The PDK used here is ASAP7 with modified .lib files: the timing, capacitance and power values were changed, while the .lef, .gds and wire RC files are unchanged. All results below are for the modified .lib, and differ from what the original PDK gives.

## src/rtl/e_stage_md.sv

```systemverilog
// Execute stage with E/M pipeline register and an iterative multiply/divide unit.
// Define MULT_DIV_EN to compile in the multiply/divide unit and HI/LO registers.
module e_stage_md #(
  parameter int          MULT_CYCLES = 5,
  parameter int          DIV_CYCLES  = 10,
  parameter logic [31:0] RESET_PC    = 32'h00003000
) (
  input  logic        clk,
  input  logic        reset,
  input  logic [31:0] E_pc,
  input  logic [31:0] E_rs_val,
  input  logic [31:0] E_rt_val,
  input  logic [31:0] E_imm32,
  input  logic        E_alusrc,
  input  logic [3:0]  E_aluop,
  input  logic [2:0]  E_mdop,
  input  logic [1:0]  E_wbsel,
  input  logic [4:0]  E_a3,
  input  logic        E_grf_en,
  input  logic        E_dm_en,
  input  logic        E_flush,
  output logic        md_busy,
  output logic [31:0] M_aluo,
  output logic [31:0] M_vinn,
  output logic [31:0] M_vin,
  output logic [4:0]  M_a3,
  output logic        M_grf_en,
  output logic        M_dm_en,
  output logic [31:0] M_pc
);

  logic [31:0] alu_b;
  logic [31:0] alu_res;
  logic [31:0] hi;
  logic [31:0] lo;
  logic [31:0] wb_val;

  assign alu_b = E_alusrc ? E_imm32 : E_rt_val;

  always_comb begin
    alu_res = 32'd0;
    case (E_aluop)
      4'd0: alu_res = E_rs_val + alu_b;
      4'd1: alu_res = E_rs_val - alu_b;
      4'd2: alu_res = E_rs_val & alu_b;
      4'd3: alu_res = E_rs_val | alu_b;
      4'd4: alu_res = E_rs_val ^ alu_b;
      4'd5: alu_res = ~(E_rs_val | alu_b);
      4'd6: alu_res = {alu_b[15:0], 16'd0};
      4'd7: alu_res = {31'd0, $signed(E_rs_val) < $signed(alu_b)};
      4'd8: alu_res = {31'd0, E_rs_val < alu_b};
      default: alu_res = 32'd0;
    endcase
  end

`ifdef MULT_DIV_EN
  typedef enum logic {IDLE, BUSY} md_state_t;

  md_state_t   state;
  logic [31:0] cnt;
  logic [31:0] op_a;
  logic [31:0] op_b;
  logic [2:0]  md_op;
  logic [63:0] prod_s;
  logic [63:0] prod_u;
  logic [31:0] quo_s;
  logic [31:0] rem_s;
  logic [31:0] quo_u;
  logic [31:0] rem_u;

  // Results are computed from the latched operands and only committed at completion.
  assign prod_s = {{32{op_a[31]}}, op_a} * {{32{op_b[31]}}, op_b};
  assign prod_u = {32'd0, op_a} * {32'd0, op_b};
  assign quo_s  = $signed(op_a) / $signed(op_b);
  assign rem_s  = $signed(op_a) % $signed(op_b);
  assign quo_u  = op_a / op_b;
  assign rem_u  = op_a % op_b;

  assign md_busy = (state == BUSY);

  always_ff @(posedge clk) begin
    if (reset) begin
      state <= IDLE;
      cnt   <= 32'd0;
      op_a  <= 32'd0;
      op_b  <= 32'd0;
      md_op <= 3'd0;
      hi    <= 32'd0;
      lo    <= 32'd0;
    end else begin
      case (state)
        IDLE: begin
          case (E_mdop)
            3'd1, 3'd2, 3'd3, 3'd4: begin
              op_a  <= E_rs_val;
              op_b  <= E_rt_val;
              md_op <= E_mdop;
              cnt   <= (E_mdop <= 3'd2) ? 32'(MULT_CYCLES) : 32'(DIV_CYCLES);
              state <= BUSY;
            end
            3'd5: hi <= E_rs_val;
            3'd6: lo <= E_rs_val;
            default: ;
          endcase
        end
        BUSY: begin
          // The hazard unit must hold any HI/LO instruction while the unit runs.
          assert (!(E_mdop inside {[3'd1:3'd6]}));
          if (cnt == 32'd1) begin
            state <= IDLE;
            cnt   <= 32'd0;
            case (md_op)
              3'd1: {hi, lo} <= prod_s;
              3'd2: {hi, lo} <= prod_u;
              3'd3: if (op_b != 32'd0) begin
                lo <= quo_s;
                hi <= rem_s;
              end
              3'd4: if (op_b != 32'd0) begin
                lo <= quo_u;
                hi <= rem_u;
              end
              default: ;
            endcase
          end else begin
            cnt <= cnt - 32'd1;
          end
        end
        default: state <= IDLE;
      endcase
    end
  end
`else
  logic unused_md;

  assign unused_md = ^{E_mdop, MULT_CYCLES[0], DIV_CYCLES[0]};
  assign md_busy   = 1'b0;
  assign hi        = 32'd0;
  assign lo        = 32'd0;
`endif

  always_comb begin
    wb_val = 32'd0;
    case (E_wbsel)
      2'd0: wb_val = alu_res;
      2'd1: wb_val = hi;
      2'd2: wb_val = lo;
      2'd3: wb_val = E_pc + 32'd8;
      default: wb_val = 32'd0;
    endcase
  end

  // A flushed slot keeps its PC so exception/debug logic downstream still sees it.
  always_ff @(posedge clk) begin
    if (reset) begin
      M_aluo   <= 32'd0;
      M_vinn   <= 32'd0;
      M_vin    <= 32'd0;
      M_a3     <= 5'd0;
      M_grf_en <= 1'b0;
      M_dm_en  <= 1'b0;
      M_pc     <= RESET_PC;
    end else if (E_flush) begin
      M_aluo   <= 32'd0;
      M_vinn   <= 32'd0;
      M_vin    <= 32'd0;
      M_a3     <= 5'd0;
      M_grf_en <= 1'b0;
      M_dm_en  <= 1'b0;
      M_pc     <= E_pc;
    end else begin
      M_aluo   <= alu_res;
      M_vinn   <= E_rt_val;
      M_vin    <= wb_val;
      M_a3     <= E_a3;
      M_grf_en <= E_grf_en;
      M_dm_en  <= E_dm_en;
      M_pc     <= E_pc;
    end
  end

endmodule

```

## config.mk

```make
export PLATFORM = asap7
export DESIGN_NAME = e_stage_md
export DESIGN_NICKNAME = d
export VERILOG_FILES = /design/src/rtl/e_stage_md.sv
export SDC_FILE = /design/constraint.sdc
export NUM_CORES = 1
export LEC_CHECK = 0
export ABC_AREA = 1
export BC_NLDM_LIB_FILES = /design/modified/asap7sc7p5t_AO_RVT_FF_nldm_211120.lib /design/modified/asap7sc7p5t_INVBUF_RVT_FF_nldm_220122.lib /design/modified/asap7sc7p5t_OA_RVT_FF_nldm_211120.lib /design/modified/asap7sc7p5t_SIMPLE_RVT_FF_nldm_211120.lib /design/modified/asap7sc7p5t_SEQ_RVT_FF_nldm_220123.lib
export BUFFER_PORTS_ARGS = -buffer_cell BUFx2_ASAP7_75t_R
export CORE_MARGIN = 1.5
export CORE_UTILIZATION = 40
export CORNER = BC
export CTS_CLUSTER_DIAMETER = 15
export DETAILED_ROUTE_END_ITERATION = 12
export HOLD_SLACK_MARGIN = 12.0
export MAX_ROUTING_LAYER = M5
export PLACE_DENSITY = 0.72
export SLEW_MARGIN = 20
export SYNTH_ARGS = -nofsm -noshare
export SYNTH_HDL_FRONTEND = slang
export SYNTH_SLANG_ARGS = --single-unit
```

## constraint.sdc

```tcl
# times in ps, capacitances in fF
create_clock -name clk -period 850 [get_ports clk]
set_clock_uncertainty 5 [all_clocks]
set_input_delay 127.5 -clock clk [delete_from_list [all_inputs] [get_ports clk]]
set_output_delay 127.5 -clock clk [all_outputs]
set_load 1 [all_outputs]
```

## asap7_excerpts/config.mk

```make
# Excerpt of asap7/config.mk
# A value set with ?= is a default, which the design's own settings replace.
export DONT_USE_CELLS          = *x1p*_ASAP7* *xp*_ASAP7*
export DONT_USE_CELLS          += SDF* ICG*
export IO_PLACER_H             ?= M4
export IO_PLACER_V             ?= M5
export MIN_ROUTING_LAYER       ?= M2
export MIN_CLK_ROUTING_LAYER   ?= M4
export MAX_ROUTING_LAYER       ?= M7
```

## asap7_excerpts/tech.lef

```lef
# Excerpt of asap7/lef/asap7_tech_1x_201209.lef
LAYER M1
  TYPE ROUTING ;
  DIRECTION VERTICAL ;
  PITCH 0.036 ;
  WIDTH 0.018 ;
END M1
LAYER M2
  TYPE ROUTING ;
  DIRECTION HORIZONTAL ;
  WIDTH 0.018 ;
  PITCH 0.045 0.036 ;
END M2
LAYER M3
  TYPE ROUTING ;
  DIRECTION VERTICAL ;
  PITCH 0.036 ;
  WIDTH 0.018 ;
END M3
LAYER M4
  TYPE ROUTING ;
  DIRECTION HORIZONTAL ;
  PITCH 0.048 ;
  WIDTH 0.024 ;
END M4
LAYER M5
  TYPE ROUTING ;
  DIRECTION VERTICAL ;
  PITCH 0.048 ;
  WIDTH 0.024 ;
END M5
LAYER M6
  TYPE ROUTING ;
  DIRECTION HORIZONTAL ;
  PITCH 0.064 ;
  WIDTH 0.032 ;
END M6
LAYER M7
  TYPE ROUTING ;
  DIRECTION VERTICAL ;
  PITCH 0.064 ;
  WIDTH 0.032 ;
  TYPE ROUTING ;
  DIRECTION VERTICAL ;
END M7
# Excerpt of asap7/lef/asap7sc7p5t_28_R_1x_220121a.lef
SITE asap7sc7p5t
  CLASS CORE ;
  SIZE 0.054 BY 0.270 ;
END asap7sc7p5t
```

## asap7_excerpts/setRC.tcl

```tcl
# Excerpt of asap7/setRC.tcl
# Resistance in kohm and capacitance in fF, per um of wire. Final timing uses extracted values instead.
set_layer_rc -layer M2 -resistance 4.62311E-02 -capacitance 1.84542E-01
set_layer_rc -layer M3 -resistance 3.63251E-02 -capacitance 1.53955E-01
set_layer_rc -layer M4 -resistance 2.03083E-02 -capacitance 1.89434E-01
set_layer_rc -layer M5 -resistance 1.93005E-02 -capacitance 1.71593E-01
set_layer_rc -layer M6 -resistance 1.18619E-02 -capacitance 1.76146E-01
set_layer_rc -layer M7 -resistance 1.25311E-02 -capacitance 1.47030E-01
set_wire_rc -signal -resistance 3.23151E-02 -capacitance 1.73323E-01
set_wire_rc -clock -resistance 5.13971E-02 -capacitance 1.44549E-01
```

## asap7_excerpts/modified/cells.lib

```liberty
/* modified .lib (not the original values) */
/* An excerpt, not the whole library; the values are the modified ones that the flow read. Cells:
   for some kinds of gate, the type with the most total area after synthesis. It also covers part of
   the worst setup path after layout. Some of that path's arcs have their delay table, with only the
   index points near the path's slews and loads. Where several tables fit an arc's edges, the
   slowest sets its delay; tables that set no delay on this path are left out. Further tables are
   examples, with their first few index points only. Units and nominal conditions, the same in each
   file, are given once. Everything else is left out. */
/* /design/modified/asap7sc7p5t_AO_RVT_FF_nldm_211120.lib (modified) */
library (asap7sc7p5t_AO_RVT_FF_nldm_211120) {
  delay_model : table_lookup;
  capacitive_load_unit (1,ff);
  leakage_power_unit : "1pW";
  time_unit : "1ps";
  voltage_unit : "1V";
  nom_voltage : 0.77;
  lu_table_template (delay_template_7x7_x1) {
    variable_1 : input_net_transition;
    variable_2 : total_output_net_capacitance;
  }
  cell (AO21x1_ASAP7_75t_R) {
    area : 0.08748;
    leakage_power () {
      value : 200.117;
    }
    pin (Y) {
      direction : output;
      function : "(A1 * A2) + (B)";
      timing () {
        related_pin : "A1";
        timing_sense : positive_unate;
        timing_type : combinational;
        cell_rise (delay_template_7x7_x1) {
          index_1 ("5, 10");
          index_2 ("0.72, 1.44, 2.88");
          values ( \
            "19.8119, 23.4667, 30.0131", \
            "21.2225, 24.8834, 31.4211" \
          );
        }
      }
    }
    pin (A1) {
      direction : input;
      capacitance : 0.607608;
    }
    pin (A2) {
      direction : input;
      capacitance : 0.62149;
    }
    pin (B) {
      direction : input;
      capacitance : 0.621774;
    }
  }
}
/* /design/modified/asap7sc7p5t_INVBUF_RVT_FF_nldm_220122.lib (modified) */
library (asap7sc7p5t_INVBUF_RVT_FF_nldm_211120) {
  lu_table_template (delay_template_7x7_x1) {
    variable_1 : input_net_transition;
    variable_2 : total_output_net_capacitance;
  }
  power_lut_template (power_template_7x7_x1) {
    variable_1 : input_transition_time;
    variable_2 : total_output_net_capacitance;
  }
  cell (BUFx2_ASAP7_75t_R) {
    area : 0.0729;
    leakage_power () {
      value : 187.004;
    }
    pin (Y) {
      direction : output;
      function : "A";
      timing () {
        related_pin : "A";
        timing_sense : positive_unate;
        timing_type : combinational;
        cell_fall (delay_template_7x7_x1) {
          index_1 ("5, 10, 20");
          index_2 ("11.52, 23.04, 46.08, 92.16");
          values ( \
            "34.5355, 52.1664, 87.2536, 157.326", \
            "36.6423, 54.2927, 89.3681, 159.44", \
            "40.6965, 58.3372, 93.4358, 163.516" \
          );
        }
      }
    }
    pin (A) {
      direction : input;
      capacitance : 0.617435;
    }
  }
  cell (INVx1_ASAP7_75t_R) {
    area : 0.04374;
    leakage_power () {
      value : 63.6016;
    }
    pin (Y) {
      direction : output;
      function : "!A";
      timing () {
        related_pin : "A";
        timing_sense : negative_unate;
        timing_type : combinational;
        cell_rise (delay_template_7x7_x1) {
          index_1 ("5, 10, 20, 40");
          index_2 ("0.72, 1.44, 2.88, 5.76");
          values ( \
            "5.25102, 7.24765, 11.1574, 18.8688", \
            "6.74533, 8.94786, 12.84, 20.5916", \
            "8.86007, 11.7857, 16.3958, 24.1515", \
            "11.8143, 15.6939, 21.8695, 31.2208" \
          );
        }
      }
      internal_power () {
        related_pin : "A";
        rise_power (power_template_7x7_x1) {
          index_1 ("5, 10, 20");
          index_2 ("0.72, 1.44, 2.88");
          values ( \
            "0.181092, 0.186508, 0.190952", \
            "0.174361, 0.17762, 0.180919", \
            "0.176712, 0.177986, 0.179048" \
          );
        }
      }
    }
    pin (A) {
      direction : input;
      capacitance : 0.683716;
    }
  }
}
/* /design/modified/asap7sc7p5t_OA_RVT_FF_nldm_211120.lib (modified) */
library (asap7sc7p5t_OA_RVT_FF_nldm_211120) {
  lu_table_template (delay_template_7x7_x1) {
    variable_1 : input_net_transition;
    variable_2 : total_output_net_capacitance;
  }
  cell (OAI21x1_ASAP7_75t_R) {
    area : 0.11664;
    leakage_power () {
      value : 165.75;
    }
    pin (Y) {
      direction : output;
      function : "(!A1 * !A2) + (!B)";
      timing () {
        related_pin : "A1";
        timing_sense : negative_unate;
        timing_type : combinational;
        cell_rise (delay_template_7x7_x1) {
          index_1 ("5, 10, 20");
          index_2 ("0.72, 1.44, 2.88");
          values ( \
            "11.2837, 14.1193, 19.6056", \
            "13.5117, 16.3028, 21.8059", \
            "17.23, 20.6823, 26.5771" \
          );
        }
      }
    }
    pin (A1) {
      direction : input;
      capacitance : 1.00376;
    }
    pin (A2) {
      direction : input;
      capacitance : 0.873925;
    }
    pin (B) {
      direction : input;
      capacitance : 1.1169;
    }
  }
}
/* /design/modified/asap7sc7p5t_SIMPLE_RVT_FF_nldm_211120.lib (modified) */
library (asap7sc7p5t_SIMPLE_RVT_FF_nldm_250407) {
  lu_table_template (delay_template_7x7) {
    variable_1 : input_net_transition;
    variable_2 : total_output_net_capacitance;
  }
  power_lut_template (power_template_7x7) {
    variable_1 : input_transition_time;
    variable_2 : total_output_net_capacitance;
  }
  cell (AND2x2_ASAP7_75t_R) {
    area : 0.08748;
    cell_leakage_power : 220.249;
    leakage_power () {
      value : 220.249;
    }
    pin (Y) {
      direction : output;
      function : "(A * B)";
      timing () {
        related_pin : "A";
        timing_sense : positive_unate;
        timing_type : combinational;
        cell_rise (delay_template_7x7) {
          index_1 ("5, 10, 20");
          index_2 ("1.44, 2.88, 5.76");
          values ( \
            "20.6703, 24.2097, 30.3151", \
            "22.05, 25.586, 31.6834", \
            "24.5123, 28.067, 34.1825" \
          );
        }
      }
    }
    pin (A) {
      direction : input;
      capacitance : 0.542906;
    }
    pin (B) {
      direction : input;
      capacitance : 0.553931;
    }
  }
  cell (FAx1_ASAP7_75t_R) {
    area : 0.20412;
    cell_leakage_power : 167.244;
    leakage_power () {
      value : 167.244;
    }
    pin (CON) {
      direction : output;
      function : "(!A * !B) + (!A * !CI) + (!B * !CI)";
      timing () {
        related_pin : "CI";
        timing_sense : negative_unate;
        timing_type : combinational;
        when : "(A * !B)";
        cell_fall (delay_template_7x7) {
          index_1 ("20, 40");
          index_2 ("1.44, 2.88, 5.76");
          values ( \
            "21.837, 28.9096, 42.8581", \
            "27.6395, 35.9527, 50.1266" \
          );
        }
      }
    }
    pin (SN) {
      direction : output;
      function : "(A * B * !CI) + (A * !B * CI) + (!A * B * CI) + (!A * !B * !CI)";
    }
    pin (A) {
      direction : input;
      capacitance : 1.53246;
    }
    pin (B) {
      direction : input;
      capacitance : 1.68148;
    }
    pin (CI) {
      direction : input;
      capacitance : 1.23847;
    }
  }
  cell (NAND2x1_ASAP7_75t_R) {
    area : 0.08748;
    cell_leakage_power : 106.613;
    leakage_power () {
      value : 106.613;
    }
    pin (Y) {
      direction : output;
      function : "(!A) + (!B)";
      timing () {
        related_pin : "A";
        timing_sense : negative_unate;
        timing_type : combinational;
        cell_rise (delay_template_7x7) {
          index_1 ("5, 10, 20");
          index_2 ("0.72, 1.44, 2.88");
          values ( \
            "8.68553, 10.9281, 15.2872", \
            "10.5213, 12.7772, 17.166", \
            "13.7696, 16.4538, 21.0157" \
          );
        }
      }
    }
    pin (A) {
      direction : input;
      capacitance : 1.19767;
    }
    pin (B) {
      direction : input;
      capacitance : 1.19941;
    }
  }
  cell (NOR2x1_ASAP7_75t_R) {
    area : 0.08748;
    cell_leakage_power : 59.176;
    leakage_power () {
      value : 59.176;
    }
    pin (Y) {
      direction : output;
      function : "(!A * !B)";
      timing () {
        related_pin : "B";
        timing_sense : negative_unate;
        timing_type : combinational;
        cell_fall (delay_template_7x7) {
          index_1 ("5, 10, 20, 40, 80, 160, 320");
          index_2 ("0.72, 1.44, 2.88");
          values ( \
            "5.47636, 7.20858, 10.5079", \
            "6.73905, 8.6187, 11.9502", \
            "8.36978, 10.8552, 14.8298", \
            "10.5604, 13.7911, 19.007", \
            "13.4584, 17.7089, 24.5657", \
            "17.3378, 22.9415, 31.9001", \
            "22.3619, 29.8405, 41.6493" \
          );
        }
      }
      internal_power () {
        related_pin : "B";
        rise_power (power_template_7x7) {
          index_1 ("5, 10, 20");
          index_2 ("0.72, 1.44");
          values ( \
            "0.763438, 0.781081", \
            "0.743822, 0.758453", \
            "0.740356, 0.747779" \
          );
        }
      }
    }
    pin (A) {
      direction : input;
      capacitance : 0.81708;
    }
    pin (B) {
      direction : input;
      capacitance : 0.828143;
    }
  }
  cell (OR2x2_ASAP7_75t_R) {
    area : 0.08748;
    pin (Y) {
      direction : output;
      function : "(A) + (B)";
      timing () {
        related_pin : "B";
        timing_sense : positive_unate;
        timing_type : combinational;
        cell_fall (delay_template_7x7) {
          index_1 ("10, 20, 40");
          index_2 ("1.44, 2.88, 5.76, 11.52");
          values ( \
            "20.9045, 23.7974, 28.6349, 37.1523", \
            "24.479, 27.3557, 32.2043, 40.7388", \
            "29.9198, 32.9015, 37.8391, 46.4941" \
          );
        }
      }
    }
    pin (A) {
      direction : input;
      capacitance : 0.620049;
    }
    pin (B) {
      direction : input;
      capacitance : 0.617805;
    }
  }
  cell (OR4x1_ASAP7_75t_R) {
    area : 0.10206;
    cell_leakage_power : 150.921;
    leakage_power () {
      value : 150.921;
    }
    pin (Y) {
      direction : output;
      function : "(A) + (B) + (C) + (D)";
    }
    pin (A) {
      direction : input;
      capacitance : 0.709484;
    }
    pin (B) {
      direction : input;
      capacitance : 0.662737;
    }
    pin (C) {
      direction : input;
      capacitance : 0.661321;
    }
    pin (D) {
      direction : input;
      capacitance : 0.680878;
    }
  }
  cell (TIELOx1_ASAP7_75t_R) {
    area : 0.04374;
    cell_leakage_power : 2.20918;
    leakage_power () {
      value : 2.20918;
    }
    pin (L) {
      direction : output;
      function : "0";
    }
  }
  cell (XOR2x2_ASAP7_75t_R) {
    area : 0.16038;
    cell_leakage_power : 276.01;
    leakage_power () {
      value : 276.01;
    }
    pin (Y) {
      direction : output;
      function : "(A * !B) + (!A * B)";
      timing () {
        related_pin : "A";
        timing_sense : non_unate;
        timing_type : combinational;
        cell_rise (delay_template_7x7) {
          index_1 ("5, 10");
          index_2 ("1.44, 2.88, 5.76");
          values ( \
            "34.2675, 38.1026, 44.6312", \
            "36.4442, 40.2855, 46.8127" \
          );
        }
      }
    }
    pin (A) {
      direction : input;
      capacitance : 1.04562;
    }
    pin (B) {
      direction : input;
      capacitance : 1.13583;
    }
  }
}
/* /design/modified/asap7sc7p5t_SEQ_RVT_FF_nldm_220123.lib (modified) */
library (asap7sc7p5t_SEQ_RVT_FF_nldm_220123) {
  lu_table_template (delay_template_7x7) {
    variable_1 : input_net_transition;
    variable_2 : total_output_net_capacitance;
  }
  power_lut_template (passive_power_template_7x1) {
    variable_1 : input_transition_time;
  }
  cell (DFFHQNx1_ASAP7_75t_R) {
    area : 0.2916;
    leakage_power () {
      value : 296.875;
    }
    pin (QN) {
      direction : output;
      function : "IQN";
      timing () {
        related_pin : "CLK";
        timing_sense : non_unate;
        timing_type : rising_edge;
        cell_rise (delay_template_7x7) {
          index_1 ("5, 10, 20");
          index_2 ("0.72, 1.44");
          values ( \
            "55.0205, 60.4505", \
            "57.5843, 62.9495", \
            "61.7635, 67.1967" \
          );
        }
      }
    }
    pin (CLK) {
      direction : input;
      capacitance : 0.407168;
      internal_power () {
        when : "(!D * !QN)";
        fall_power (passive_power_template_7x1) {
          index_1 ("5, 10, 20");
          values ( \
            "1.00002, 0.991943, 0.984759" \
          );
        }
      }
    }
    pin (D) {
      direction : input;
      capacitance : 0.484653;
    }
    ff (IQN,IQNN) {
      clocked_on : "CLK";
      next_state : "!D";
    }
  }
}
```

# results with the modified .lib
After elaboration in Yosys (flattened, before gate mapping)
Index checks and enable logic that the tools add are counted.
Cells by class
  muxes and demuxes: 3
  bitwise operators: 4
  reduce and logical (&&, ||, !) cells: 4
  magnitude comparators: 2
  equal/unequal tests: 11
  $add $sub $neg: 3
Operator list (number)
  $pmux W32 S9: 1
  $pmux W32 S3: 1
  $lt A32 B32 Y1: 2
  $add A32 B32 Y32: 1
  $add A32 B4 Y32 const B: 1
  $and A32 B32 Y32: 1
  $mux W32: 1
  $not A32 Y32: 1
  $or A32 B32 Y32: 1
  $sub A32 B32 Y32: 1
  $xor A32 B32 Y32: 1
  $eq A4 B3 Y1 const B: 4
  $eq A4 B2 Y1 const B: 2
  $eq A2 B2 Y1 const B: 2
  $eq A4 B1 Y1 const B: 1
  $eq A4 B4 Y1 const B: 1
  $logic_not A4 Y1: 1
  $reduce_or A2 Y1: 2
  $eq A2 B1 Y1 const B: 1
  $logic_not A2 Y1: 1
Storage, ports and cells
  word-level logic and storage cells: 34
  register bits after elaboration: 135
  bits of input ports: 148

Longest topological paths before layout
  depth after elaboration: 5
  gate-level depth with buffers: 23

Worst setup path before layout
OpenSTA, ideal clock, no wires.
  path type: input to register
  start: input E_alusrc
  end: register M_vin[0]
  arrival time: 399.9 ps
  path buffers: 2
  setup time: 25.1 ps
  data required time: 819.9 ps
  setup slack: 420.0 ps
  cell stages on the path: 23
  cell sequence: BUFx12f -> BUFx12f -> NOR2x1 -> OR2x2 -> NOR2x1 -> FAx1 -> INVx1 -> NOR2x2 -> INVx1 -> NOR2x1 -> NOR2x1 -> NOR2x1 -> NOR2x2 -> NOR2x1 -> NOR2x2 -> NOR2x1 -> NOR2x1 -> NOR2x1 -> NOR3x1 -> NOR2x1 -> NOR2x1 -> NOR2x1 -> NOR2x1
Between the ends
  word-level cells in the longest chain between the ends: 5
RTL lines
  from (decl): RTL line 14  | input logic E_alusrc,
  $mux W32 *: RTL line 38  | assign alu_b = E_alusrc ? E_imm32 : E_rt_val;
  parallel branches: the longest is 2 deep, another holds $sub A32 B32 Y32
  $pmux W32 S9 *: RTL line 42  | case (E_aluop)
  $pmux W32 S3 *: RTL line 144  | case (E_wbsel)
  to (signal assigned): RTL line 174  | M_vin <= wb_val;
  to (decl): RTL line 25  | output logic [31:0] M_vin,
Mark *: on every way between the ends.
A chain may end at the register's enable or synchronous reset.

Worst setup path after layout
  start: input E_alusrc
  end: register M_vin[20]
The elaborated chain is that of the path after synthesis.

Cells and area after synthesis, for the excerpt's cell types
Instances and area
  NOR2x1: number 847, area of all instances 74.096 um^2
  DFFHQNx1: number 135, area of all instances 39.366 um^2
  INVx1: number 524, area of all instances 22.920 um^2
  OAI21x1: number 91, area of all instances 10.614 um^2
  NAND2x1: number 108, area of all instances 9.448 um^2
  AND2x2: number 52, area of all instances 4.549 um^2
  BUFx2: number 31, area of all instances 2.260 um^2
  OR4x1: number 18, area of all instances 1.837 um^2
  AO21x1: number 20, area of all instances 1.750 um^2
  XOR2x2: number 6, area of all instances 0.962 um^2
  OR2x2: number 9, area of all instances 0.787 um^2
  FAx1: number 2, area of all instances 0.408 um^2
  TIELOx1: number 1, area of all instances 0.044 um^2
  types not in the excerpt (28): number 378, area of all instances 56.206 um^2
  total: number 2222, area of all instances 225.246 um^2

Worst setup path after layout, arc by arc
Loads are pin plus wire capacitance. Wire resistance can move a delay away from a plain table lookup.
Start of the path
  path type: input to register
  arrival at the input port: 127.5 ps
Arc by arc
  BUFx2: timing arc A -> Y, transitions fall -> fall, wire delay to the input 0.1 ps, slew at the input 0.2 ps, load capacitance 43.30 fF, arc delay 69.8 ps
  INVx3: timing arc A -> Y, transitions fall -> rise, wire delay to the input 11.1 ps, slew at the input 165.3 ps, load capacitance 45.11 fF, arc delay 88.8 ps
  NOR2x1: timing arc B -> Y, transitions rise -> fall, wire delay to the input 2.6 ps, slew at the input 145.7 ps, load capacitance 1.92 fF, arc delay 24.8 ps
  OR2x2: timing arc B -> Y, transitions fall -> fall, wire delay to the input 0.1 ps, slew at the input 32.6 ps, load capacitance 3.43 fF, arc delay 31.6 ps
  NOR2x1: timing arc B -> Y, transitions fall -> rise, wire delay to the input 0.1 ps, slew at the input 16.3 ps, load capacitance 4.83 fF, arc delay 18.9 ps
  FAx1: timing arc CI -> CON, transitions rise -> fall, wire delay to the input 0.5 ps, slew at the input 31.5 ps, load capacitance 1.53 fF, arc delay 25.6 ps
  INVx1: timing arc A -> Y, transitions fall -> rise, wire delay to the input 0.2 ps, slew at the input 33.4 ps, load capacitance 2.59 fF, arc delay 18.9 ps
  NOR2x2: timing arc A -> Y, transitions rise -> fall, wire delay to the input 0.2 ps, slew at the input 24.0 ps, load capacitance 1.91 fF, arc delay 11.5 ps
  INVx1: timing arc A -> Y, transitions fall -> rise, wire delay to the input 0.1 ps, slew at the input 12.1 ps, load capacitance 0.90 fF, arc delay 7.8 ps
  NOR2x1: timing arc B -> Y, transitions rise -> fall, wire delay to the input 0.1 ps, slew at the input 9.1 ps, load capacitance 0.93 fF, arc delay 7.0 ps
  NOR2x1: timing arc B -> Y, transitions fall -> rise, wire delay to the input 0.1 ps, slew at the input 13.2 ps, load capacitance 4.61 fF, arc delay 17.5 ps
  NOR3x1: timing arc A -> Y, transitions rise -> fall, wire delay to the input 0.9 ps, slew at the input 30.1 ps, load capacitance 2.26 fF, arc delay 16.0 ps
  NOR3x2: timing arc A -> Y, transitions fall -> rise, wire delay to the input 0.1 ps, slew at the input 20.6 ps, load capacitance 4.86 fF, arc delay 14.7 ps
  NOR2x1: timing arc B -> Y, transitions rise -> fall, wire delay to the input 1.1 ps, slew at the input 22.4 ps, load capacitance 2.10 fF, arc delay 13.0 ps
  NOR2x1: timing arc B -> Y, transitions fall -> rise, wire delay to the input 0.1 ps, slew at the input 15.4 ps, load capacitance 0.92 fF, arc delay 8.5 ps
  NOR2x1: timing arc B -> Y, transitions rise -> fall, wire delay to the input 0.1 ps, slew at the input 10.7 ps, load capacitance 1.27 fF, arc delay 8.3 ps
  NOR3x1: timing arc A -> Y, transitions fall -> rise, wire delay to the input 0.1 ps, slew at the input 14.4 ps, load capacitance 1.11 fF, arc delay 9.4 ps
  NOR3x1: timing arc B -> Y, transitions rise -> fall, wire delay to the input 0.1 ps, slew at the input 29.7 ps, load capacitance 3.47 fF, arc delay 20.7 ps
  NOR2x1: timing arc B -> Y, transitions fall -> rise, wire delay to the input 1.6 ps, slew at the input 32.1 ps, load capacitance 0.88 fF, arc delay 10.7 ps
  NOR2x1: timing arc B -> Y, transitions rise -> fall, wire delay to the input 0.1 ps, slew at the input 26.6 ps, load capacitance 1.05 fF, arc delay 10.3 ps
  NOR2x1: timing arc B -> Y, transitions fall -> rise, wire delay to the input 0.1 ps, slew at the input 11.4 ps, load capacitance 0.57 fF, arc delay 6.8 ps
End of the path
  arrival time: 587.4 ps
  data required time: 898.1 ps
  setup slack: 310.6 ps

# results with the modified .lib
==> metrics.txt <==
status complete, no violations; share of layout cells above drive strength 1 21.2%; CTS tree built; CP max stage cell INVx3; # IOs 284; Post-synth top cells 847 x NOR2x1, 524 x INVx1, 149 x NOR3x1; Yosys reg bits 135; Final Hold Fails 0; clock buffer count from CTS 17; Crit. End Element register; die width 26.7 microns; Post-CTS Resized 0; CTS Sinks 135; hold_ws 36.2 ps; Max Cap Viol 0; CP Class primary input to register; WP data required 898 ps; Seq pwr share 25.9%; Leakage 252 nW; hold_buf cts 0; Sw Share 25.4%; ANT nets after route 0; CP startpoint E_alusrc; sequential fraction of the synthesis area 17.5%; Via Count 16900; die area 714 sq um; nets@finish 2627; grt ovf 0; critical path startpoint category primary input; final period utilization 63.5%; Slew headroom 26.0%; largest net degree at the start of global routing 62; die span in y 26.7 microns; top-area cell type share of the netlist area 32.9%; WL/cell 2.15 microns; # diodes 0; vias in the first global route 15900; I/O Buffers 279; H-tree Lvls 4; drt via density 6.34; RSZ-0062 raised after global routing no; fraction of registers with async set/reset 0%; worst vdd ir 2460 uV; CP Max Fanout 46; Root Buffer Master BUFx8; top-count cell post-synth NOR2x1; detailed placement HPWL 4960 microns; Tot Pwr 1.33 mW; top cells by area, synth NOR2x1 33%, DFFHQNx1 17%, NOR3x1 11%; cell-internal power 0.994 mW; minimum clock period 539 ps; sw power 0.338 mW; setup total negative slack 0 ps; Cell Chain, Critical Path BUFx2, INVx3, NOR2x1, OR2x2, NOR2x1, FAx1, INVx1, NOR2x2, INVx1, NOR2x1, NOR2x1, NOR3x1, NOR3x2, NOR2x1, NOR2x1, NOR2x1, NOR3x1, NOR3x1, NOR2x1, NOR2x1, NOR2x1; Least-Margin Pin Slew 237 ps; CP dominant cell by count NOR2x1; top_reg_cell synth DFFHQNx1; first-pass GRT wire length 8520 microns; clk slew on worst S/H paths 14 ps; Synth Instances 2222; Critical Path End M_vin[20]$_SDFF_PP0_; max frequency 1.85 GHz; post-synth top area cell NOR2x1; initial drt markers 168; Total GRT Usage 12.6%; synthesized area 225 sq um; core area 557 sq um; syn_nets 2372; Post-CTS Repair Setup Buffers 0; DRT Pass-1 Iters 4; power per cell area 5210 nW/um^2; DRC 0; Worst Hold Class primary input to register; Pins Over Slew Limit 0; number of setup violations in the final report 0; Clk pwr share 46.2%; Initial Util 40.4%; Worst EP arrival 587 ps; P&R area growth vs syn 13.5%; Worst path max stage delay 89 ps; Post-Route WL 5720 microns; Yosys warning count 1; GPL Wtd Cong 0.695; # rows 87; Mean Syn Cell Area 0.101 sq um; worst-case clock buffer depth 2; combinational share of power 27.9%; Cell variety after synth 41
[final cells by class]
| class | instances | area [sq um] |
|---|---|---|
| Clock buffer | 22 | 7.29 |
| Clock inverter | 10 | 2.10 |
| Fill cell | 2843 | 301 |
| Inverter | 547 | 24.3 |
| Multi-Input combinational cell | 1493 | 157 |
| Sequential cell | 135 | 39.4 |
| Tap cell | 174 | 5.07 |
| Tie cell | 1 | 0.0437 |
| Timing Repair Buffer | 282 | 20.6 |
[state kept, by name (all words and copies together), names as in the netlist]
register and flops:
M_aluo 32, M_pc 32, M_vin 32, M_vinn 32
M_a3 5, M_dm_en 1, M_grf_en 1
[how the worst min path moves through the flow]
stage | startpoint | endpoint | slack [ps] | cells after the start
floorplan | E_pc[0] | M_pc[0]$_SDFF_PP0_ | 116 | 2
global placement | E_pc[1] | M_pc[1]$_SDFF_PP0_ | 135 | 3
detailed placement | E_pc[1] | M_pc[1]$_SDFF_PP0_ | 135 | 3
CTS | E_rt_val[30] | M_vinn[30]$_SDFF_PP0_ | 37 | 3
global route | E_pc[1] | M_pc[1]$_SDFF_PP0_ | 33 | 3
finish | E_pc[1] | M_pc[1]$_SDFF_PP0_ | 36 | 3
[critical path: cells and delay by family]
family | cells | cell delay, ps
simple gates | 16 | 230
buf+inv | 4 | 185
fa+ha+maj | 1 | 26
[layout by cell type, fill, tap and decap left out, types with 20 or more instances in the layout]
cell type  count
AND2x2        52
OAI21x1       91
INVx1        523
NOR3x1       149
AO21x1        20
NOR2x1       847
NAND2x1      108
BUFx2        279
INVx2         23
NOR2x2        73
DFFHQNx1     135
[layer usage]
| metal | track usage (%) | up-vias | wire (microns) | share of wire (%) |
|---|---|---|---|---|
| M4 | 3.47 | 143 | 640 | 11 |
| M6 | - | 0 | 0 | 0 |
| M3 | 19.3 | 946 | 2690 | 47 |
| M1 | - | 7019 | - | - |
| M5 | 2.03 | 0 | 152 | 2.7 |
| M7 | - | - | 0 | 0 |
| M2 | 22.1 | 8793 | 2230 | 39 |
[power groups by stage]
| stage | sequential [mW] | clock [mW] | combinational, mW |
|---|---|---|---|
| finish | 0.344 | 0.615 | 0.372 |
| detailed placement | 0.355 | 0 | 0.371 |
| CTS | 0.345 | 0.620 | 0.372 |
| global route | 0.345 | 0.631 | 0.389 |
| floorplan | 0.355 | 0 | 0.294 |
| global placement | 0.355 | 0 | 0.367 |
[per-stage QoR]
| stage | util (%) | std cells | instance area [sq um] | setup slack (ps) |
|---|---|---|---|---|
| 6_report | 45.9 | 2664 | 256 | 311 |
| 3_3_place_gp | 44.2 | 2632 | 246 | 233 |
| 4_1_cts | 45.9 | 2664 | 256 | 308 |
| 5_1_grt | 45.9 | 2664 | 256 | 297 |
| 2_1_floorplan | - | 2222 | 225 | 420 |
| 3_5_place_dp | 44.2 | 2632 | 246 | 227 |
[logic make-up after synthesis]
group	share of synthesized area, %
AO/OA/AOI/OAI	9.06
XOR/XNOR	0.660
adder cells (fa/ha/maj)	0.239
buffers and inverters	12.8
flip-flops	17.5
other	0.0194
AND/OR/NAND/NOR	59.7
Note: power is estimated with default switching activity, not from simulation.
